This run uses the ASAP7 PDK with modified .lib files. The gates' delay, capacitance and power values were changed, so the results differ from those of the original ASAP7. The other PDK files (.lef, .gds, wire RC) are unchanged.

--- config.mk ---
export PLATFORM = asap7
export DESIGN_NAME = serial_adder
export DESIGN_NICKNAME = d
export VERILOG_FILES = /design/src/rtl/serial_adder.sv
export SDC_FILE = /design/constraint.sdc
export NUM_CORES = 1
export LEC_CHECK = 0
export ABC_CLOCK_PERIOD_IN_PS = 318
export BUFFER_PORTS_ARGS = -buffer_cell BUFx2_ASAP7_75t_R
export CORE_MARGIN = 0.5
export CORE_UTILIZATION = 26
export CORNER = WC
export CTS_BUF_LIST = BUFx16f_ASAP7_75t_R
export DETAILED_ROUTE_END_ITERATION = 16
export HOLD_SLACK_MARGIN = 3.0
export RECOVER_POWER = 100
export SLEW_MARGIN = 20
export SYNTH_ARGS = -nofsm -noshare
export SYNTH_HDL_FRONTEND = slang
export SYNTH_SLANG_ARGS = --single-unit
export WC_NLDM_LIB_FILES = /design/modified/asap7sc7p5t_AO_RVT_SS_nldm_211120.lib /design/modified/asap7sc7p5t_INVBUF_RVT_SS_nldm_220122.lib /design/modified/asap7sc7p5t_OA_RVT_SS_nldm_211120.lib /design/modified/asap7sc7p5t_SIMPLE_RVT_SS_nldm_211120.lib /design/modified/asap7sc7p5t_SEQ_RVT_SS_nldm_220123.lib
--- constraint.sdc ---
# times in ps, capacitances in fF
create_clock -name clk -period 318 [get_ports clk]
set_clock_uncertainty 5 [all_clocks]
set_input_delay 47.7 -clock clk [delete_from_list [all_inputs] [get_ports clk]]
set_output_delay 47.7 -clock clk [all_outputs]
set_load 1 [all_outputs]
--- src/rtl/serial_adder.sv ---
// rtl/serial_adder.sv - bit-serial unsigned adder, LSB first, one result bit per clock
//
// Purpose:
//   Adds two WIDTH-bit unsigned operands plus a carry-in, using a single full-adder
//   cell over WIDTH clock cycles. The operands, the carry and the result are held in
//   shift registers. The result stays on sum/cout until the next operation is accepted.
//
// Ports:
//   clk    in   1      rising-edge clock for all state
//   rst_n  in   1      asynchronous active-low reset
//   start  in   1      begin an addition; accepted only while busy=0 (IDLE or DONE)
//   a      in   WIDTH  operand A, captured on the accepting edge
//   b      in   WIDTH  operand B, captured on the accepting edge
//   cin    in   1      carry-in, captured on the accepting edge
//   busy   out  1      high while bits are being processed (SHIFT state)
//   done   out  1      one-cycle pulse, result on sum/cout is complete
//   sum    out  WIDTH  (a + b + cin) mod 2^WIDTH
//   cout   out  1      carry out of bit WIDTH-1

module serial_adder #(
  parameter int WIDTH = 8
) (
  input  logic             clk,
  input  logic             rst_n,
  input  logic             start,
  input  logic [WIDTH-1:0] a,
  input  logic [WIDTH-1:0] b,
  input  logic             cin,
  output logic             busy,
  output logic             done,
  output logic [WIDTH-1:0] sum,
  output logic             cout
);

  // One extra counter bit, so that the count reaching WIDTH on the final
  // increment cannot wrap.
  localparam int            CW   = $clog2(WIDTH) + 1;
  localparam logic [CW-1:0] LAST = CW'(WIDTH - 1);

  typedef enum logic [1:0] {
    IDLE  = 2'd0,
    SHIFT = 2'd1,
    DONE  = 2'd2
  } state_t;

  state_t           state;
  logic [WIDTH-1:0] a_reg;
  logic [WIDTH-1:0] b_reg;
  logic             carry;
  logic [CW-1:0]    cnt;

  // Full-adder cell working on the current LSBs.
  logic bit_s;
  logic bit_c;

  assign bit_s = a_reg[0] ^ b_reg[0] ^ carry;
  assign bit_c = (a_reg[0] & b_reg[0]) | (carry & (a_reg[0] ^ b_reg[0]));

  // busy and done are registered. Each is set from the state being entered,
  // so busy is high exactly in SHIFT and done is high exactly in DONE.
  always_ff @(posedge clk or negedge rst_n) begin
    if (!rst_n) begin
      state <= IDLE;
      busy  <= 1'b0;
      done  <= 1'b0;
      sum   <= '0;
      cout  <= 1'b0;
      a_reg <= '0;
      b_reg <= '0;
      carry <= 1'b0;
      cnt   <= '0;
    end else begin
      case (state)
        IDLE, DONE: begin
          if (start) begin
            // sum and cout keep the previous result until the shifting overwrites them.
            a_reg <= a;
            b_reg <= b;
            carry <= cin;
            cnt   <= '0;
            state <= SHIFT;
            busy  <= 1'b1;
            done  <= 1'b0;
          end else begin
            state <= IDLE;
            busy  <= 1'b0;
            done  <= 1'b0;
          end
        end

        SHIFT: begin
          // start is deliberately not examined here.
          a_reg <= a_reg >> 1;
          b_reg <= b_reg >> 1;
          sum   <= {bit_s, sum[WIDTH-1:1]};
          carry <= bit_c;
          cnt   <= cnt + CW'(1);
          if (cnt == LAST) begin
            cout  <= bit_c;
            state <= DONE;
            busy  <= 1'b0;
            done  <= 1'b1;
          end
        end

        default: begin
          state <= IDLE;
          busy  <= 1'b0;
          done  <= 1'b0;
        end
      endcase
    end
  end

endmodule

--- asap7_excerpts/config.mk ---
# Some lines of asap7/config.mk
# The design's config.mk overrides what is set with ?=.
export DONT_USE_CELLS          = *x1p*_ASAP7* *xp*_ASAP7*
export DONT_USE_CELLS          += SDF* ICG*
export MIN_ROUTING_LAYER       ?= M2
export MIN_CLK_ROUTING_LAYER   ?= M4
export MAX_ROUTING_LAYER       ?= M7
--- asap7_excerpts/tech.lef ---
# Some lines of asap7/lef/asap7_tech_1x_201209.lef
LAYER M1
  TYPE ROUTING ;
  DIRECTION VERTICAL ;
  PITCH 0.036 ;
  WIDTH 0.018 ;
END M1
LAYER M2
  TYPE ROUTING ;
  DIRECTION HORIZONTAL ;
  WIDTH 0.018 ;
  PITCH 0.045 0.036 ;
END M2
LAYER M3
  TYPE ROUTING ;
  DIRECTION VERTICAL ;
  PITCH 0.036 ;
  WIDTH 0.018 ;
END M3
LAYER M4
  TYPE ROUTING ;
  DIRECTION HORIZONTAL ;
  PITCH 0.048 ;
  WIDTH 0.024 ;
END M4
LAYER M5
  TYPE ROUTING ;
  DIRECTION VERTICAL ;
  PITCH 0.048 ;
  WIDTH 0.024 ;
END M5
LAYER M6
  TYPE ROUTING ;
  DIRECTION HORIZONTAL ;
  PITCH 0.064 ;
  WIDTH 0.032 ;
END M6
LAYER M7
  TYPE ROUTING ;
  DIRECTION VERTICAL ;
  PITCH 0.064 ;
  WIDTH 0.032 ;
  TYPE ROUTING ;
  DIRECTION VERTICAL ;
END M7
# Some lines of asap7/lef/asap7sc7p5t_28_R_1x_220121a.lef
SITE asap7sc7p5t
  CLASS CORE ;
  SIZE 0.054 BY 0.270 ;
END asap7sc7p5t
--- asap7_excerpts/setRC.tcl ---
# Some lines of asap7/setRC.tcl
# kohm/um and fF/um, for estimates until the routed wires are extracted.
set_layer_rc -layer M2 -resistance 4.62311E-02 -capacitance 1.84542E-01
set_layer_rc -layer M3 -resistance 3.63251E-02 -capacitance 1.53955E-01
set_layer_rc -layer M4 -resistance 2.03083E-02 -capacitance 1.89434E-01
set_layer_rc -layer M5 -resistance 1.93005E-02 -capacitance 1.71593E-01
set_layer_rc -layer M6 -resistance 1.18619E-02 -capacitance 1.76146E-01
set_layer_rc -layer M7 -resistance 1.25311E-02 -capacitance 1.47030E-01
set_wire_rc -signal -resistance 3.23151E-02 -capacitance 1.73323E-01
set_wire_rc -clock -resistance 5.13971E-02 -capacitance 1.44549E-01
--- asap7_excerpts/modified/cells.lib ---
/* Modified .lib (not the original ASAP7 values) */
/* An excerpt, not the whole library; the values are the modified ones that the flow read. It holds,
   for a selection of cell families, the type with the most instances after synthesis of the first
   run. It also covers part of the worst setup path after layout of the first run. Delay tables are
   given for some arcs of that path, cut to the rows and columns near its slews and loads. Where
   several tables fit an arc's edges, the slowest sets its delay; tables that set no delay on this
   path are left out. The other tables are samples, cut to their first index points. Units and
   nominal conditions, the same in each file, are given once. Everything else is left out. */
/* /design/modified/asap7sc7p5t_AO_RVT_SS_nldm_211120.lib (modified) */
library (asap7sc7p5t_AO_RVT_SS_nldm_211120) {
  delay_model : table_lookup;
  capacitive_load_unit (1,ff);
  leakage_power_unit : "1pW";
  time_unit : "1ps";
  voltage_unit : "1V";
  nom_voltage : 0.63;
  lu_table_template (delay_template_7x7_x1) {
    variable_1 : input_net_transition;
    variable_2 : total_output_net_capacitance;
  }
  power_lut_template (power_template_7x7_x1) {
    variable_1 : input_transition_time;
    variable_2 : total_output_net_capacitance;
  }
  cell (AO21x1_ASAP7_75t_R) {
    area : 0.08748;
    leakage_power () {
      value : 1021.16;
    }
    pin (Y) {
      direction : output;
      function : "(A1 * A2) + (B)";
      max_capacitance : 46.08;
      internal_power () {
        related_pin : "B";
        when : "(!A1 * !A2)";
        rise_power (power_template_7x7_x1) {
          index_1 ("5, 10, 20");
          index_2 ("0.72, 1.44");
          values ( \
            "0.104035, 0.107448", \
            "0.101021, 0.104566", \
            "0.0954807, 0.0986172" \
          );
        }
      }
    }
    pin (A1) {
      direction : input;
      capacitance : 0.607117;
      rise_capacitance : 0.607117;
      fall_capacitance : 0.598331;
    }
    pin (A2) {
      direction : input;
      capacitance : 0.623337;
      rise_capacitance : 0.623057;
      fall_capacitance : 0.623337;
    }
    pin (B) {
      direction : input;
      capacitance : 0.624386;
      rise_capacitance : 0.619902;
      fall_capacitance : 0.624386;
    }
  }
  cell (AOI21x1_ASAP7_75t_R) {
    area : 0.11664;
    pin (Y) {
      direction : output;
      function : "(!A1 * !B) + (!A2 * !B)";
      max_capacitance : 23.04;
      timing () {
        related_pin : "B";
        timing_sense : negative_unate;
        timing_type : combinational;
        when : "(A1 * !A2)";
        cell_rise (delay_template_7x7_x1) {
          index_1 ("10, 20, 40");
          index_2 ("0.36, 0.72");
          values ( \
            "12.0693, 14.1774", \
            "14.6771, 16.7521", \
            "18.4129, 21.1516" \
          );
        }
      }
    }
    pin (A1) {
      direction : input;
      capacitance : 1.21475;
      rise_capacitance : 1.20456;
      fall_capacitance : 1.21475;
    }
    pin (A2) {
      direction : input;
      capacitance : 1.04472;
      rise_capacitance : 1.04472;
      fall_capacitance : 1.04206;
    }
    pin (B) {
      direction : input;
      capacitance : 1.25829;
      rise_capacitance : 1.25829;
      fall_capacitance : 1.2558;
    }
  }
}
/* /design/modified/asap7sc7p5t_INVBUF_RVT_SS_nldm_220122.lib (modified) */
library (asap7sc7p5t_INVBUF_RVT_SS_nldm_211120) {
  lu_table_template (delay_template_7x7_x1) {
    variable_1 : input_net_transition;
    variable_2 : total_output_net_capacitance;
  }
  power_lut_template (power_template_7x7_x1) {
    variable_1 : input_transition_time;
    variable_2 : total_output_net_capacitance;
  }
  cell (BUFx2_ASAP7_75t_R) {
    area : 0.0729;
    leakage_power () {
      value : 678.924;
    }
    pin (Y) {
      direction : output;
      function : "A";
      max_capacitance : 92.16;
    }
    pin (A) {
      direction : input;
      capacitance : 0.541955;
      rise_capacitance : 0.541955;
      fall_capacitance : 0.541821;
    }
  }
  cell (BUFx3_ASAP7_75t_R) {
    area : 0.08748;
    pin (Y) {
      direction : output;
      function : "A";
      max_capacitance : 92.16;
      timing () {
        related_pin : "A";
        timing_sense : positive_unate;
        timing_type : combinational;
        cell_fall (delay_template_7x7_x1) {
          index_1 ("20, 40");
          index_2 ("1.44, 2.88");
          values ( \
            "32.1924, 35.8196", \
            "39.6319, 43.2315" \
          );
        }
      }
    }
    pin (A) {
      direction : input;
      capacitance : 0.628846;
      rise_capacitance : 0.628792;
      fall_capacitance : 0.628846;
    }
  }
  cell (INVx1_ASAP7_75t_R) {
    area : 0.04374;
    leakage_power () {
      value : 424.295;
    }
    pin (Y) {
      direction : output;
      function : "!A";
      max_capacitance : 46.08;
      internal_power () {
        related_pin : "A";
        rise_power (power_template_7x7_x1) {
          index_1 ("5, 10, 20");
          index_2 ("0.72, 1.44");
          values ( \
            "0.159158, 0.161615", \
            "0.154608, 0.158111", \
            "0.149395, 0.151816" \
          );
        }
      }
    }
    pin (A) {
      direction : input;
      capacitance : 0.763971;
      rise_capacitance : 0.763971;
      fall_capacitance : 0.763108;
    }
  }
  cell (INVx4_ASAP7_75t_R) {
    area : 0.08748;
    pin (Y) {
      direction : output;
      function : "!A";
      max_capacitance : 184.32;
      timing () {
        related_pin : "A";
        timing_sense : negative_unate;
        timing_type : combinational;
        cell_rise (delay_template_7x7_x1) {
          index_1 ("40, 80, 160");
          index_2 ("2.88, 5.76");
          values ( \
            "28.2452, 38.306", \
            "37.2649, 51.3846", \
            "48.7258, 67.9602" \
          );
        }
      }
    }
    pin (A) {
      direction : input;
      capacitance : 2.86564;
      rise_capacitance : 2.86564;
      fall_capacitance : 2.86312;
    }
  }
}
/* /design/modified/asap7sc7p5t_OA_RVT_SS_nldm_211120.lib (modified) */
library (asap7sc7p5t_OA_RVT_SS_nldm_211120) {
  lu_table_template (delay_template_7x7_x1) {
    variable_1 : input_net_transition;
    variable_2 : total_output_net_capacitance;
  }
  cell (OA21x2_ASAP7_75t_R) {
    area : 0.10206;
    leakage_power () {
      value : 1896.72;
    }
    pin (Y) {
      direction : output;
      function : "(A1 * B) + (A2 * B)";
      max_capacitance : 92.16;
      timing () {
        related_pin : "A1";
        timing_sense : positive_unate;
        timing_type : combinational;
        cell_fall (delay_template_7x7_x1) {
          index_1 ("10, 20, 40");
          index_2 ("1.44, 2.88");
          values ( \
            "40.2242, 45.8862", \
            "42.6798, 48.3588", \
            "47.7584, 53.3998" \
          );
        }
      }
    }
    pin (A1) {
      direction : input;
      capacitance : 0.625866;
      rise_capacitance : 0.620164;
      fall_capacitance : 0.625866;
    }
    pin (A2) {
      direction : input;
      capacitance : 0.662367;
      rise_capacitance : 0.662367;
      fall_capacitance : 0.661417;
    }
    pin (B) {
      direction : input;
      capacitance : 0.648562;
      rise_capacitance : 0.648562;
      fall_capacitance : 0.641167;
    }
  }
}
/* /design/modified/asap7sc7p5t_SIMPLE_RVT_SS_nldm_211120.lib (modified) */
library (asap7sc7p5t_SIMPLE_RVT_SS_nldm_211120) {
  lu_table_template (delay_template_7x7_x1) {
    variable_1 : input_net_transition;
    variable_2 : total_output_net_capacitance;
  }
  cell (AND2x4_ASAP7_75t_R) {
    area : 0.1458;
    leakage_power () {
      value : 1806.77;
    }
    pin (Y) {
      direction : output;
      function : "(A * B)";
      max_capacitance : 184.32;
      timing () {
        related_pin : "A";
        timing_sense : positive_unate;
        timing_type : combinational;
        cell_rise (delay_template_7x7_x1) {
          index_1 ("5, 10");
          index_2 ("2.88, 5.76, 11.52");
          values ( \
            "40.2661, 48.5435, 63.1782", \
            "42.3469, 50.6023, 65.2551" \
          );
        }
      }
    }
    pin (A) {
      direction : input;
      capacitance : 1.19102;
      rise_capacitance : 1.19102;
      fall_capacitance : 1.16658;
    }
    pin (B) {
      direction : input;
      capacitance : 1.14359;
      rise_capacitance : 1.14292;
      fall_capacitance : 1.14359;
    }
  }
  cell (FAx1_ASAP7_75t_R) {
    area : 0.20412;
    leakage_power () {
      value : 1293.33;
    }
    pin (CON) {
      direction : output;
      function : "(!A * !B) + (!A * !CI) + (!B * !CI)";
      max_capacitance : 46.08;
      timing () {
        related_pin : "A";
        timing_sense : negative_unate;
        timing_type : combinational;
        cell_rise (delay_template_7x7_x1) {
          index_1 ("5, 10, 20");
          index_2 ("0.72, 1.44, 2.88");
          values ( \
            "27.8631, 36.7768, 54.4545", \
            "29.4907, 38.4317, 56.1516", \
            "32.3656, 41.3384, 59.0417" \
          );
        }
      }
    }
    pin (SN) {
      direction : output;
      function : "(A * B * !CI) + (A * !B * CI) + (!A * B * CI) + (!A * !B * !CI)";
      max_capacitance : 46.08;
    }
    pin (A) {
      direction : input;
      capacitance : 1.76549;
      rise_capacitance : 1.76549;
      fall_capacitance : 1.76203;
    }
    pin (B) {
      direction : input;
      capacitance : 1.93176;
      rise_capacitance : 1.93069;
      fall_capacitance : 1.93176;
    }
    pin (CI) {
      direction : input;
      capacitance : 1.46591;
      rise_capacitance : 1.46108;
      fall_capacitance : 1.46591;
    }
  }
  cell (NAND2x1_ASAP7_75t_R) {
    area : 0.08748;
    leakage_power () {
      value : 652.736;
    }
    pin (Y) {
      direction : output;
      function : "(!A) + (!B)";
      max_capacitance : 46.08;
    }
    pin (A) {
      direction : input;
      capacitance : 1.36885;
      rise_capacitance : 1.36885;
      fall_capacitance : 1.32078;
    }
    pin (B) {
      direction : input;
      capacitance : 1.36818;
      rise_capacitance : 1.36804;
      fall_capacitance : 1.36818;
    }
  }
  cell (NAND2x2_ASAP7_75t_R) {
    area : 0.1458;
    pin (Y) {
      direction : output;
      function : "(!A) + (!B)";
      max_capacitance : 92.16;
      timing () {
        related_pin : "B";
        timing_sense : negative_unate;
        timing_type : combinational;
        cell_fall (delay_template_7x7_x1) {
          index_1 ("10, 20");
          index_2 ("1.44, 2.88, 5.76, 11.52");
          values ( \
            "13.1111, 17.0617, 24.7417, 39.952", \
            "16.6157, 20.9984, 28.6817, 43.8247" \
          );
        }
      }
    }
    pin (A) {
      direction : input;
      capacitance : 2.65101;
      rise_capacitance : 2.65101;
      fall_capacitance : 2.56089;
    }
    pin (B) {
      direction : input;
      capacitance : 2.82821;
      rise_capacitance : 2.82821;
      fall_capacitance : 2.82479;
    }
  }
  cell (NOR2x1_ASAP7_75t_R) {
    area : 0.08748;
    leakage_power () {
      value : 676.265;
    }
    pin (Y) {
      direction : output;
      function : "(!A * !B)";
      max_capacitance : 46.08;
      timing () {
        related_pin : "A";
        timing_sense : negative_unate;
        timing_type : combinational;
        cell_rise (delay_template_7x7_x1) {
          index_1 ("5, 10, 20");
          index_2 ("0.72, 1.44, 2.88");
          values ( \
            "14.7814, 19.7105, 29.4611", \
            "16.5114, 21.4771, 31.2678", \
            "19.5063, 24.5091, 34.3594" \
          );
        }
      }
    }
    pin (A) {
      direction : input;
      capacitance : 1.30688;
      rise_capacitance : 1.2692;
      fall_capacitance : 1.30688;
    }
    pin (B) {
      direction : input;
      capacitance : 1.32836;
      rise_capacitance : 1.32836;
      fall_capacitance : 1.32596;
    }
  }
  cell (OR3x1_ASAP7_75t_R) {
    area : 0.08748;
    leakage_power () {
      value : 516.748;
    }
    pin (Y) {
      direction : output;
      function : "(A) + (B) + (C)";
      max_capacitance : 46.08;
      timing () {
        related_pin : "A";
        timing_sense : positive_unate;
        timing_type : combinational;
        cell_rise (delay_template_7x7_x1) {
          index_1 ("5, 10, 20");
          index_2 ("0.72, 1.44, 2.88");
          values ( \
            "16.1707, 20.2673, 28.1172", \
            "17.6366, 21.7534, 29.6403", \
            "20.5602, 24.6551, 32.4524" \
          );
        }
      }
    }
    pin (A) {
      direction : input;
      capacitance : 0.741392;
      rise_capacitance : 0.741392;
      fall_capacitance : 0.740393;
    }
    pin (B) {
      direction : input;
      capacitance : 0.689719;
      rise_capacitance : 0.680817;
      fall_capacitance : 0.689719;
    }
    pin (C) {
      direction : input;
      capacitance : 0.690422;
      rise_capacitance : 0.678362;
      fall_capacitance : 0.690422;
    }
  }
  cell (TIEHIx1_ASAP7_75t_R) {
    area : 0.04374;
    leakage_power () {
      value : 0.710968;
    }
    pin (H) {
      direction : output;
      function : "1";
    }
  }
}
/* /design/modified/asap7sc7p5t_SEQ_RVT_SS_nldm_220123.lib (modified) */
library (asap7sc7p5t_SEQ_RVT_SS_nldm_220123) {
  lu_table_template (delay_template_7x7) {
    variable_1 : input_net_transition;
    variable_2 : total_output_net_capacitance;
  }
  power_lut_template (passive_power_template_7x1) {
    variable_1 : input_transition_time;
  }
  cell (DFFASRHQNx1_ASAP7_75t_R) {
    area : 0.37908;
    leakage_power () {
      value : 3083.38;
    }
    pin (QN) {
      direction : output;
      function : "IQN";
      max_capacitance : 46.08;
      timing () {
        related_pin : "CLK";
        timing_sense : non_unate;
        timing_type : rising_edge;
        cell_fall (delay_template_7x7) {
          index_1 ("10, 20, 40");
          index_2 ("2.88, 5.76, 11.52");
          values ( \
            "85.6575, 102.292, 128.78", \
            "88.6407, 105.282, 131.755", \
            "94.2411, 110.871, 137.372" \
          );
        }
      }
    }
    pin (CLK) {
      direction : input;
      capacitance : 0.455681;
      rise_capacitance : 0.455681;
      fall_capacitance : 0.455066;
      internal_power () {
        when : "(!D * !RESETN * !SETN * !QN)";
        rise_power (passive_power_template_7x1) {
          index_1 ("5, 10");
          values ( \
            "0.38845, 0.385574" \
          );
        }
      }
    }
    pin (D) {
      direction : input;
      capacitance : 0.554202;
      rise_capacitance : 0.554202;
      fall_capacitance : 0.547778;
    }
    pin (RESETN) {
      direction : input;
      capacitance : 0.739226;
      rise_capacitance : 0.739226;
      fall_capacitance : 0.736119;
    }
    pin (SETN) {
      direction : input;
      capacitance : 1.07773;
      rise_capacitance : 1.07773;
      fall_capacitance : 1.0772;
    }
    ff (IQN,IQNN) {
      clear : "!SETN";
      clocked_on : "CLK";
      next_state : "!D";
      preset : "!RESETN";
    }
  }
}
(results with the modified .lib)
**Use of the excerpt's cells after synthesis of the first run**

Instances and area:

| library cell | number | area (sq um) |
|---|---|---|
| DFFASRHQNx1 | 32 | 12.131 |
| INVx1 | 28 | 1.225 |
| AO21x1 | 17 | 1.487 |
| OA21x2 | 10 | 1.021 |
| OR3x1 | 10 | 0.875 |
| BUFx2 | 3 | 0.219 |
| AND2x4 | 2 | 0.292 |
| NAND2x1 | 2 | 0.175 |
| NOR2x1 | 2 | 0.175 |
| FAx1 | 1 | 0.204 |
| NAND2x2 | 1 | 0.146 |
| AOI21x1 | 1 | 0.117 |
| BUFx3 | 1 | 0.087 |
| INVx4 | 1 | 0.087 |
| TIEHIx1 | 1 | 0.044 |
| types not in the excerpt (11) | 28 | 3.368 |
| total | 140 | 21.651 |

**Cell delays on the worst setup path of the routed design of the first run**

Loads are pin plus wire capacitance. Wire resistance can move a delay away from a plain table lookup.

- Kind: reg2reg
- Launch clock arrival: 59.7 ps

Arc by arc:

| library cell | timing arc | edge in and out | wire delay to the input (ps) | input transition (ps) | load capacitance (fF) | arc delay (ps) |
|---|---|---|---|---|---|---|
| DFFASRHQNx1 | CLK -> QN | rise -> fall | 0.0 | 14.8 | 4.16 | 94.4 |
| INVx4 | A -> Y | fall -> rise | 0.3 | 60.5 | 4.00 | 37.5 |
| BUFx6f | A -> Y | rise -> rise | 0.3 | 45.9 | 3.19 | 36.7 |
| NAND2x2 | B -> Y | rise -> fall | 0.5 | 16.2 | 5.70 | 26.6 |
| BUFx3 | A -> Y | fall -> fall | 0.7 | 39.7 | 2.20 | 41.4 |
| OA21x2 | A1 -> Y | fall -> fall | 0.1 | 16.7 | 1.41 | 41.7 |
| AOI21x1 | B -> Y | fall -> rise | 0.1 | 18.8 | 0.70 | 16.3 |

- Arrival: 356.3 ps
- Required time: 345.0 ps
- Path slack: -11.3 ps

(results with the modified .lib)
==> results of run 1 <==
## kinds of logic (layout without fill, tap and decap cells)
logic type	Yosys count	in the layout
fa+ha+maj	1	1
buf+inv	37	96
simple gates	22	23
compound gates	47	47
other cells	1	32
flops	32	32
## layout make-up
class                   count  area (um^2)
fillers                   424         49.9
flip-flops and latches     32         12.1
multi-input cells          71         7.39
repair buffers             58         4.87
well taps                  66         1.92
clock buffers               5         1.60
inverters                  30         1.47
tie cells                  32         1.40
clock inverters             3        0.131
## repair_timing
action | CTS | global route
pin swaps | 8 | 4
hold endpoints to repair | 0 | 5
resized for setup | 12 | 0
setup buffers | 11 | 0
gates cloned | 1 | 0
endpoints found under the setup margin | 21 | 22
hold buffers | 0 | 1
## synthesized netlist by cell type (2+ instances only)
cell | n | share of area
BUFx2_ASAP7_75t_R | 3 | 0.010
INVx1_ASAP7_75t_R | 28 | 0.057
DFFASRHQNx1_ASAP7_75t_R | 32 | 0.56
NOR2x1_ASAP7_75t_R | 2 | 0.0081
AO21x1_ASAP7_75t_R | 17 | 0.069
AND2x2_ASAP7_75t_R | 2 | 0.0081
OAI21x1_ASAP7_75t_R | 2 | 0.011
AND2x4_ASAP7_75t_R | 2 | 0.013
OR3x1_ASAP7_75t_R | 10 | 0.040
AO32x1_ASAP7_75t_R | 16 | 0.086
NAND2x1_ASAP7_75t_R | 2 | 0.0081
OA21x2_ASAP7_75t_R | 10 | 0.047
## stage by stage
step	util	TNS (ps)	hold slack, ps	setup slack (ps)	instance area [um^2]
5_1_grt	0.383	-256	12.7	-19.4	30.9
6_report	0.383	-77.7	12.6	-11.3	30.9
3_3_place_gp	0.341	-58.4	85.9	-6.99	27.6
2_1_floorplan	-	-74.5	19.8	-17.2	23.2
4_1_cts	0.381	-61.5	23.7	-10.5	30.8
3_5_place_dp	0.341	-90.8	87.2	-10.3	27.6
## worst max-delay path: cells and delay by family, from the launching register on
kind	cells	cell delay, ps
AOI/OAI and AO/OA	2	58
and+or+nand+nor	1	27
buffers and inverters	3	116
DFF	1	94
## metal layers
metal	vias up	share of wire	routed length (um)	GRT usage
M1	621	-	-	-
M2	920	0.41	184	0.131
M3	78	0.48	216	0.104
M4	21	0.074	33	0.0235
M5	0	0.027	12	0.0211
M6	0	0	0	0
M7	-	0	0	0
## worst min-delay path by stage
| stage | cells past startpoint | end | startpoint |
|---|---|---|---|
| after floorplan | 0 | a_reg[0]$_DFFE_PN0P_ | rst_n |
| after global placement | 2 | a_reg[7]$_DFFE_PN0P_ | a[7] |
| after detailed placement | 2 | b_reg[7]$_DFFE_PN0P_ | b[7] |
| after CTS | 2 | b_reg[7]$_DFFE_PN0P_ | b[7] |
| after global routing | 2 | sum[2]$_DFFE_PN0P_ | rst_n |
| final | 2 | sum[3]$_DFFE_PN0P_ | rst_n |
## power by group through the flow
stage	clock network [mW]	logic, mW	registers [mW]
floorplan	0	0.240	0.310
global placement	0	0.290	0.309
detailed placement	0	0.292	0.310
CTS	0.136	0.329	0.308
global route	0.140	0.340	0.309
finish	0.135	0.326	0.307
==> summary.md, run 1 <==
| Metric | Value |
|---|---|
| Share of power burned in registers | `0.400` |
| Max-slew headroom | `0.636` |
| Design internal power | `between 0.5 and 0.6 mW` |
| Horiz. Die Dim | `10.1 um` |
| Leading cell types in the layout, fill and taps excluded | `BUFx2_ASAP7_75t_R (44), DFFASRHQNx1_ASAP7_75t_R (32), TIEHIx1_ASAP7_75t_R (32), INVx1_ASAP7_75t_R (30), AO21x1_ASAP7_75t_R (17)` |
| Combinational power share | `0.424` |
| Area of the mapped netlist | `21.7 um^2` |
| I/O pin cnt | `31` |
| Transition at the pin with the smallest max-transition slack | `~120 ps` |
| Final layout net count | `251` |
| Placed cell count | `274` |
| CP Capture Point | `cout$_DFFE_PN0P_` |
| Sequential fraction of the synthesis area | `0.560` |
| Arrival time at the worst endpoint | `approximately 360 ps` |
| Sink Count | `32` |
| Worst-case register-to-register setup slack | `-11 ps` |
| RSZ-0062 raised after global routing | `true` |
| TritonCTS clock tree | `built` |
| Outcome | `finished, violations left` |
| Worst setup path startpoint | `state[0]$_DFFE_PN0P_` |
| Number of global-route vias before repair | `between 1000 and 1500` |
| Number of design rule violations left after detail routing | `0` |
| Die H | `10.1 um` |
| Syn_area_per_cell | `about 0.15 um^2` |
| Wire length reported by the detailed router | `between 400 and 500 um` |
| Largest net degree at the start of global routing | `33` |
| Largest family of logic cells by synthesized area | `compound AO/OA/AOI/OAI gates` |
| Critical Path Start Type | `register` |
| Leakage power | `164 nW` |
| Total global routing track utilization | `0.0568` |
| Post-synthesis sequential element count | `32` |
| Worst flop-to-flop path startpoint | `state[0]$_DFFE_PN0P_` |
| Min Tclk post-route | `329 ps` |
| Period utilisation layout | `1.04` |
| Cell breakdown of the critical path | `INVx4 -> BUFx6f -> NAND2x2 -> BUFx3 -> OA21x2 -> AOI21x1` |
| Post-synthesis cell type count | `26` |
| FFs w/ async S/R, synth | `1.00` |
| DP HPWL | `302 um` |
| Largest stage delay on the critical path | `94 ps` |
| Fraction of power consumed by the clock network | `0.176` |
| Switching share of total power | `0.264` |
| Data required time at the worst endpoint | `345 ps` |
| Worst skew pair latency | `around 60 ps` |
| Clock Pin Slew Worst Setup and Hold Paths | `15 ps` |
| Deepest level of the CTS H-tree | `2` |
| Number of buffers inserted by port buffering | `30` |
| Gate count of the mapped netlist | `140` |
| Compound-Gate Fraction of Synth Area | `0.225` |
| Post-route antenna net violation count | `0` |
| Cell type of the slowest stage on the worst timing path | `DFFASRHQNx1_ASAP7_75t_R` |
| Ratio of cells with drive above 1 in the final layout | `0.368` |
| Per-cell via count in the routed design | `5.52` |
| Iteration-0 DRC count of the detailed router | `37` |
| TritonCTS buffer count | `5` |
| Number of maximum-capacitance violations | `0` |
| Area growth syn-to-layout | `42.8%` |
| Largest voltage drop on the vdd net | `6.63 mV` |
| First-pass GRT wire length | `701 um` |
| Setup Viol. Count Final | `15` |
| Length of the first detailed-routing pass in iterations | `4` |
| Crit path max fanout | `5` |
| Starting Density | `0.268` |
| Xor-xnor portion of the synthesized cell area | `0` |
| Average wire length per cell after detail routing | `between 1.5 and 2 um` |
| Antenna Cells | `0` |
| Worst Slack Setup Final | `-11.3 ps` |
| Adder and majority gate portion of the synthesized area | `0.00943` |
| Capture instance of the worst register-to-register path | `cout$_DFFE_PN0P_` |
| Leading cell type in the layout, fill and taps excluded | `BUFx2_ASAP7_75t_R` |
| Root Driver | `BUFx16f_ASAP7_75t_R` |
| Number of warnings reported in the yosys synthesis log | `1` |
| Site Rows | `33` |
| HP Class | `input port to asynchronous set/reset pin` |
| Upper clock frequency limit | `about 3000 MHz` |
| Final max-slew violation count | `0` |
| Switching power | `0.203 mW` |
| Sort of element at the end of the critical path | `register` |
| Final weighted congestion in routability-driven placement | `0.508` |
| Failing checks | `setup timing` |
| Clock buffer depth | `2` |
| Die ar. | `103 um^2` |
| Standard cell core area | `80.8 um^2` |
| Final Power | `0.768 mW` |
| Pwr Density | `24800 nW/um^2` |
| Global route total overflow | `0` |
| Number of vias in the routed layout | `approximately 1600` |
| Hold Violations, Final | `0` |
| Most instantiated flip-flop cell in the synthesis netlist | `DFFASRHQNx1_ASAP7_75t_R` |
| Cell count of the worst reg-to-reg path | `6` |
| Post-route insts no fill | `297` |
| Share of synthesized cell area in and, or, nand and nor gates | `0.0976` |
| Type of the worst setup path | `register to register` |
(Power assumes the default switching activity.)
==> run 2: changes to the inputs <==
--- a/config.mk
+++ b/config.mk
@@ -5,7 +5,7 @@
 export SDC_FILE = /design/constraint.sdc
 export NUM_CORES = 1
 export LEC_CHECK = 0
-export ABC_CLOCK_PERIOD_IN_PS = 318
+export ABC_CLOCK_PERIOD_IN_PS = 280
 export BUFFER_PORTS_ARGS = -buffer_cell BUFx2_ASAP7_75t_R
 export CORE_MARGIN = 0.5
 export CORE_UTILIZATION = 26
==> constraint.sdc (replaced) <==
# times in ps, capacitances in fF
create_clock -name clk -period 280 [get_ports clk]
set_clock_uncertainty 5 [all_clocks]
set_input_delay 42 -clock clk [delete_from_list [all_inputs] [get_ports clk]]
set_output_delay 42 -clock clk [all_outputs]
set_load 1 [all_outputs]
(results with the modified .lib)
==> run 2 against run 1 <==
The flow still finishes with violations (setup timing). Routed wire length down 2.5%. Combinational power up 15%. Utilization up 0.79 points. Register-to-register slack worse by 38 ps. Clock power up 17%. Worst setup slack worse by 38 ps. Non-clock buffer count up 2. Critical path depth down 1. Via count up 2.0%. Power up 15%. Cell area up 2.1%. Largest cell class unchanged. Largest power group unchanged.
==> summary.md, run 2 (synthesized netlist as in run 1, its figures left out) <==
| Metric | Value |
|---|---|
| Number of buffers inserted by port buffering | `30` |
| Hold Violations, Final | `0` |
| Worst Slack Setup Final | `-49.7 ps` |
| Horiz. Die Dim | `10.1 um` |
| Worst-case register-to-register setup slack | `-50 ps` |
| Number of vias in the routed layout | `roughly 1700` |
| Deepest level of the CTS H-tree | `2` |
| Min Tclk post-route | `330 ps` |
| Failing checks | `setup timing` |
| TritonCTS buffer count | `5` |
| Outcome | `finished, violations left` |
| Max-slew headroom | `0.661` |
| Fill cells | `401` |
| Leading cell type in the layout, fill and taps excluded | `BUFx2_ASAP7_75t_R` |
| Data required time at the worst endpoint | `311 ps` |
| Site Rows | `33` |
| Combinational power share | `0.425` |
| Number of global-route vias before repair | `between 1500 and 2000` |
| Capture instance of the worst register-to-register path | `cnt[1]$_DFFE_PN0P_` |
| Average wire length per cell after detail routing | `1.45 um` |
| Global route total overflow | `0` |
| Type of the worst setup path | `register to register` |
| Pwr Density | `27900 nW/um^2` |
| Die ar. | `roughly 100 um^2` |
| TritonCTS clock tree | `built` |
| Critical Path Start Type | `register` |
| Final Power | `0.882 mW` |
| Antenna Cells | `0` |
| Crit path max fanout | `3` |
| Cell count of the worst reg-to-reg path | `5` |
| Design internal power | `between 0.6 and 0.7 mW` |
| Total global routing track utilization | `0.0552` |
| Sink Count | `32` |
| Ratio of cells with drive above 1 in the final layout | `0.391` |
| Sort of element at the end of the critical path | `register` |
| Switching share of total power | `0.266` |
| Worst skew pair latency | `60 ps` |
| Largest voltage drop on the vdd net | `6.09 mV` |
| Transition at the pin with the smallest max-transition slack | `108 ps` |
| Fraction of power consumed by the clock network | `0.179` |
| Length of the first detailed-routing pass in iterations | `2` |
| Share of power burned in registers | `0.396` |
| Standard cell core area | `80.8 um^2` |
| First-pass GRT wire length | `roughly 700 um` |
| Largest net degree at the start of global routing | `33` |
| I/O pin cnt | `31` |
| RSZ-0062 raised after global routing | `true` |
| Leakage power | `173 nW` |
| Area growth syn-to-layout | `45.8%` |
| Period utilisation layout | `1.18` |
| Sum Neg Setup Slack | `-1023 ps` |
| Arrival time at the worst endpoint | `approximately 360 ps` |
| DP HPWL | `295 um` |
| Wire length reported by the detailed router | `~440 um` |
| Finished layout cell area | `~32 um^2` |
| Clock buffer depth | `2` |
| Post-route antenna net violation count | `0` |
| Switching power | `0.235 mW` |
| Cell area after placement | `28.1 um^2` |
| Setup Viol. Count Final | `33` |
| Starting Density | `0.268` |
| Final max-slew violation count | `0` |
| Leading cell types in the layout, fill and taps excluded | `BUFx2_ASAP7_75t_R (44), DFFASRHQNx1_ASAP7_75t_R (32), TIEHIx1_ASAP7_75t_R (32), INVx1_ASAP7_75t_R (27), AO21x1_ASAP7_75t_R (17)` |
| Die H | `roughly 10 um` |
| Worst flop-to-flop path startpoint | `state[0]$_DFFE_PN0P_` |
| Worst hold slack across all endpoints | `8.78 ps` |
| Per-cell via count in the routed design | `5.59` |
| Number of design rule violations left after detail routing | `0` |
| Clock Pin Slew Worst Setup and Hold Paths | `roughly 15 ps` |
| Number of maximum-capacitance violations | `0` |
| Post-layout util | `0.391` |
| Final weighted congestion in routability-driven placement | `between 0.5 and 0.6` |
| Upper clock frequency limit | `3030 MHz` |
| Iteration-0 DRC count of the detailed router | `49` |
| Final layout net count | `253` |
| Root Driver | `BUFx16f_ASAP7_75t_R` |
| HP Class | `input port to asynchronous set/reset pin` |
-- run 2: worst max path at each step --
stage | from | to | slack (ps) | cells after the start
after floorplan | state[0]$_DFFE_PN0P_ | cnt[2]$_DFFE_PN0P_ | -55 | 4
after global placement | state[0]$_DFFE_PN0P_ | a_reg[5]$_DFFE_PN0P_ | -43 | 4
after detailed placement | state[0]$_DFFE_PN0P_ | a_reg[6]$_DFFE_PN0P_ | -44 | 4
after CTS | state[0]$_DFFE_PN0P_ | cnt[1]$_DFFE_PN0P_ | -47 | 5
after global routing | state[0]$_DFFE_PN0P_ | cnt[1]$_DFFE_PN0P_ | -55 | 5
final | state[0]$_DFFE_PN0P_ | cnt[1]$_DFFE_PN0P_ | -50 | 5
-- run 2: routing by layer --
| layer | vias up | track usage | wire length (um) |
|---|---|---|---|
| M1 | 625 | - | - |
| M2 | 932 | 0.125 | 176 |
| M3 | 94 | 0.105 | 205 |
| M4 | 21 | 0.0223 | 41 |
| M5 | 0 | 0.0190 | 12 |
| M6 | 0 | 0 | 0 |
| M7 | - | 0 | 0 |
-- run 2: layout make-up --
class,count,area [um^2],share of cell area
clock buffer,5,1.60,0.0508
clock inverter,3,0.160,0.00508
inverter,30,1.50,0.0476
multi-input combinational,71,7.51,0.238
sequential,32,12.1,0.384
tap,66,1.92,0.0610
tie,32,1.40,0.0443
timing repair buffer,60,5.34,0.169
-- run 2: per-stage QoR --
step	std cells	setup WS, ps
after floorplan	171	-55.2
final	299	-49.7
after global routing	299	-55.0
after global placement	281	-42.7
after CTS	297	-47.3
after detailed placement	281	-44.4
-- run 2: worst max-delay path, stage by stage (launching register included) --
cell,delay [ps]
DFFASRHQNx1_ASAP7_75t_R,95
INVx4_ASAP7_75t_R,36
BUFx6f_ASAP7_75t_R,38
AND3x1_ASAP7_75t_R,62
OR3x1_ASAP7_75t_R,29
AND2x4_ASAP7_75t_R,40
-- run 2: timing repair --
action	CTS	global route
cloned	1	0
resized for setup	21	0
setup buffers	7	0
pin swaps	14	4
hold buffers	0	1
endpoints found under the setup margin	34	34
endpoints found under the hold margin	0	5
-- run 2: power groups by stage --
stage / registers [mW] / logic (mW) / clock network (mW)
global route: 0.352 / 0.392 / 0.161
CTS: 0.350 / 0.378 / 0.158
floorplan: 0.352 / 0.273 / 0
finish: 0.349 / 0.375 / 0.158
detailed placement: 0.351 / 0.339 / 0
global placement: 0.351 / 0.337 / 0
==> run 3: changes to the inputs <==
==> constraint.sdc (replaced) <==
# times in ps, capacitances in fF
create_clock -name clk -period 280 [get_ports clk]
set_clock_uncertainty 5 [all_clocks]
set_input_delay 42 -clock clk [delete_from_list [all_inputs] [get_ports clk]]
set_output_delay 42 -clock clk [all_outputs]
set_load 0.5 [all_outputs]
(results with the modified .lib)
==> run 3 against run 2 <==
The run still ends with setup timing unresolved. Largest cell class unchanged. Non-clock buffer count up 2. Routed wire length fell by 0.23%. Critical path depth is the same. Clock-buffer cell count is the same. Register-to-register slack is essentially flat. Cell count is 0.67% higher. Cell area is 0.37% higher. Critical path type unchanged.
==> summary.md, run 3 (synthesized netlist as in run 1, its figures left out) <==
| Metric | Value |
|---|---|
| Worst setup path startpoint | `state[0]$_DFFE_PN0P_` |
| Highest metal layer with signal wires | `M5` |
| M4 layer wire length in the routed design | `39 um` |
| Leading cell types in the layout, fill and taps excluded | `BUFx2_ASAP7_75t_R (46), DFFASRHQNx1_ASAP7_75t_R (32), TIEHIx1_ASAP7_75t_R (32), INVx1_ASAP7_75t_R (27), AO21x1_ASAP7_75t_R (17)` |
| Cell area after placement | `28.1 um^2` |
| Period utilisation layout | `1.18` |
| Critical Path Start Type | `register` |
| Sink Count | `32` |
| Min Tclk post-route | `329 ps` |
| Number of buffers inserted by port buffering | `30` |
| Standard cell core area | `80.8 um^2` |
| Global route total overflow | `0` |
| Upper clock frequency limit | `3040 MHz` |
| Die H | `10.1 um` |
| Transition at the pin with the smallest max-transition slack | `108 ps` |
| Largest net degree at the start of global routing | `33` |
| RSZ-0062 raised after global routing | `true` |
| Clock buffer depth | `2` |
| Setup Viol. Count Final | `33` |
| Wire length reported by the detailed router | `between 400 and 500 um` |
| Final weighted congestion in routability-driven placement | `~0.51` |
| M3 wire length | `203 um` |
| Final max-slew violation count | `0` |
| Die ar. | `about 100 um^2` |
| Outcome | `finished, violations left` |
| Horiz. Die Dim | `10.1 um` |
| Length of the first detailed-routing pass in iterations | `3` |
| Data required time at the worst endpoint | `310 ps` |
| Clock Pin Slew Worst Setup and Hold Paths | `15 ps` |
| Cell type of the slowest stage on the worst timing path | `DFFASRHQNx1_ASAP7_75t_R` |
| Area growth syn-to-layout | `46.3%` |
| Fill cells | `around 410` |
| Leakage power | `173 nW` |
| Worst Slack Setup Final | `-49.4 ps` |
| Pwr Density | `between 20000 and 30000 nW/um^2` |
| Average wire length per cell after detail routing | `1.44 um` |
| Number of maximum-capacitance violations | `0` |
| Number of vias in the routed layout | `between 1500 and 2000` |
| Worst hold slack across all endpoints | `between 8 and 9 ps` |
| Iteration-0 DRC count of the detailed router | `69` |
| Type of the worst setup path | `register to register` |
| Sort of element at the end of the critical path | `register` |
| Hold Violations, Final | `0` |
| DP HPWL | `295 um` |
| Number of design rule violations left after detail routing | `0` |
| Largest voltage drop on the vdd net | `6.06 mV` |
| Finished layout cell area | `~32 um^2` |
| Max-slew headroom | `0.663` |
| Starting Density | `0.268` |
| Cell breakdown of the critical path | `INVx4 -> BUFx6f -> AND3x1 -> OR3x1 -> AND2x4` |
| TritonCTS buffer count | `5` |
| Ratio of cells with drive above 1 in the final layout | `0.396` |
| Cell count of the worst reg-to-reg path | `5` |
| Root Driver | `BUFx16f_ASAP7_75t_R` |
| Final Power | `0.879 mW` |
| Crit path max fanout | `3` |
| I/O pin cnt | `31` |
| Failing checks | `setup timing` |
| First-pass GRT wire length | `~700 um` |
| Post-route M2 wirelength | `177 um` |
| Deepest level of the CTS H-tree | `2` |
| Final layout net count | `255` |
| Leading cell type in the layout, fill and taps excluded | `BUFx2_ASAP7_75t_R` |
| Post-route antenna net violation count | `0` |
| Worst flop-to-flop path startpoint | `state[0]$_DFFE_PN0P_` |
| Per-cell via count in the routed design | `around 5.5` |
| Number of global-route vias before repair | `about 1600` |
| Total global routing track utilization | `0.0555` |
| Antenna Cells | `0` |
| Largest stage delay on the critical path | `95 ps` |
| Site Rows | `33` |
| Worst skew pair latency | `60 ps` |
| TritonCTS clock tree | `built` |
| Arrival time at the worst endpoint | `360 ps` |
| HP Class | `input port to asynchronous set/reset pin` |
==> run 3: cell count changes in the layout (fill, tap and decap cells not counted) <==
cell                change
BUFx6f_ASAP7_75t_R      -1
BUFx2_ASAP7_75t_R       +2
BUFx4f_ASAP7_75t_R      +1
==> run 3: path summary, 6_finish.rpt <==
kind	slack, ps	endpoint
worst max-delay path	-49	cnt[1]$_DFFE_PN0P_
worst min-delay path	9	sum[3]$_DFFE_PN0P_
worst max register to register	-49	cnt[1]$_DFFE_PN0P_
worst min register to register	90	a_reg[4]$_DFFE_PN0P_
max in group asynchronous	162	b_reg[6]$_DFFE_PN0P_
min in group clk	17	a_reg[7]$_DFFE_PN0P_
==> run 3: what timing repair did <==
action,CTS,global route
endpoints found under the setup margin,34,34
pin swaps,14,5
hold buffers,0,1
gates resized for setup,20,1
setup buffers,9,0
gates cloned,1,0
hold endpoints to repair,0,5
==> run 3: stage by stage <==
stage / cells / worst slack (ps) / utilization / TNS [ps]
detailed placement: 281 / -44.4 / 0.348 / -1093
finish: 301 / -49.4 / 0.392 / -1041
global route: 301 / -54.3 / 0.392 / -1219
CTS: 299 / -47.3 / 0.390 / -991
global placement: 281 / -42.7 / 0.348 / -1022
floorplan: 171 / -55.2 / - / -919
==> run 3: worst max-delay path, delay by kind of cell (launching register included) <==
| family | cells | cell delay, ps |
|---|---|---|
| flip-flops | 1 | 95 |
| buffers and inverters | 2 | 73 |
| AND/OR/NAND/NOR | 3 | 131 |
==> run 3: routing by layer <==
layer  GRT usage  up-vias
M7             0        -
M6             0        0
M5        0.0190        0
M4        0.0223       21
M3         0.106       85
M2         0.125      930
M1             -      629
==> run 3: area by class of cell <==
cell class | count | area (um^2) | area share
Tap cell | 66 | 1.92 | 0.0607
Inverter | 30 | 1.50 | 0.0474
Timing Repair Buffer | 62 | 5.45 | 0.172
Sequential cell | 32 | 12.1 | 0.383
Tie cell | 32 | 1.40 | 0.0442
Multi-Input combinational cell | 71 | 7.51 | 0.237
Clock inverter | 3 | 0.160 | 0.00506
Clock buffer | 5 | 1.60 | 0.0506
==> run 3: power breakdown <==
group          total [mW]  internal, mW  switching [mW]
logic               0.373         0.214           0.159
clock network       0.157         0.108          0.0489
registers           0.349         0.325          0.0240
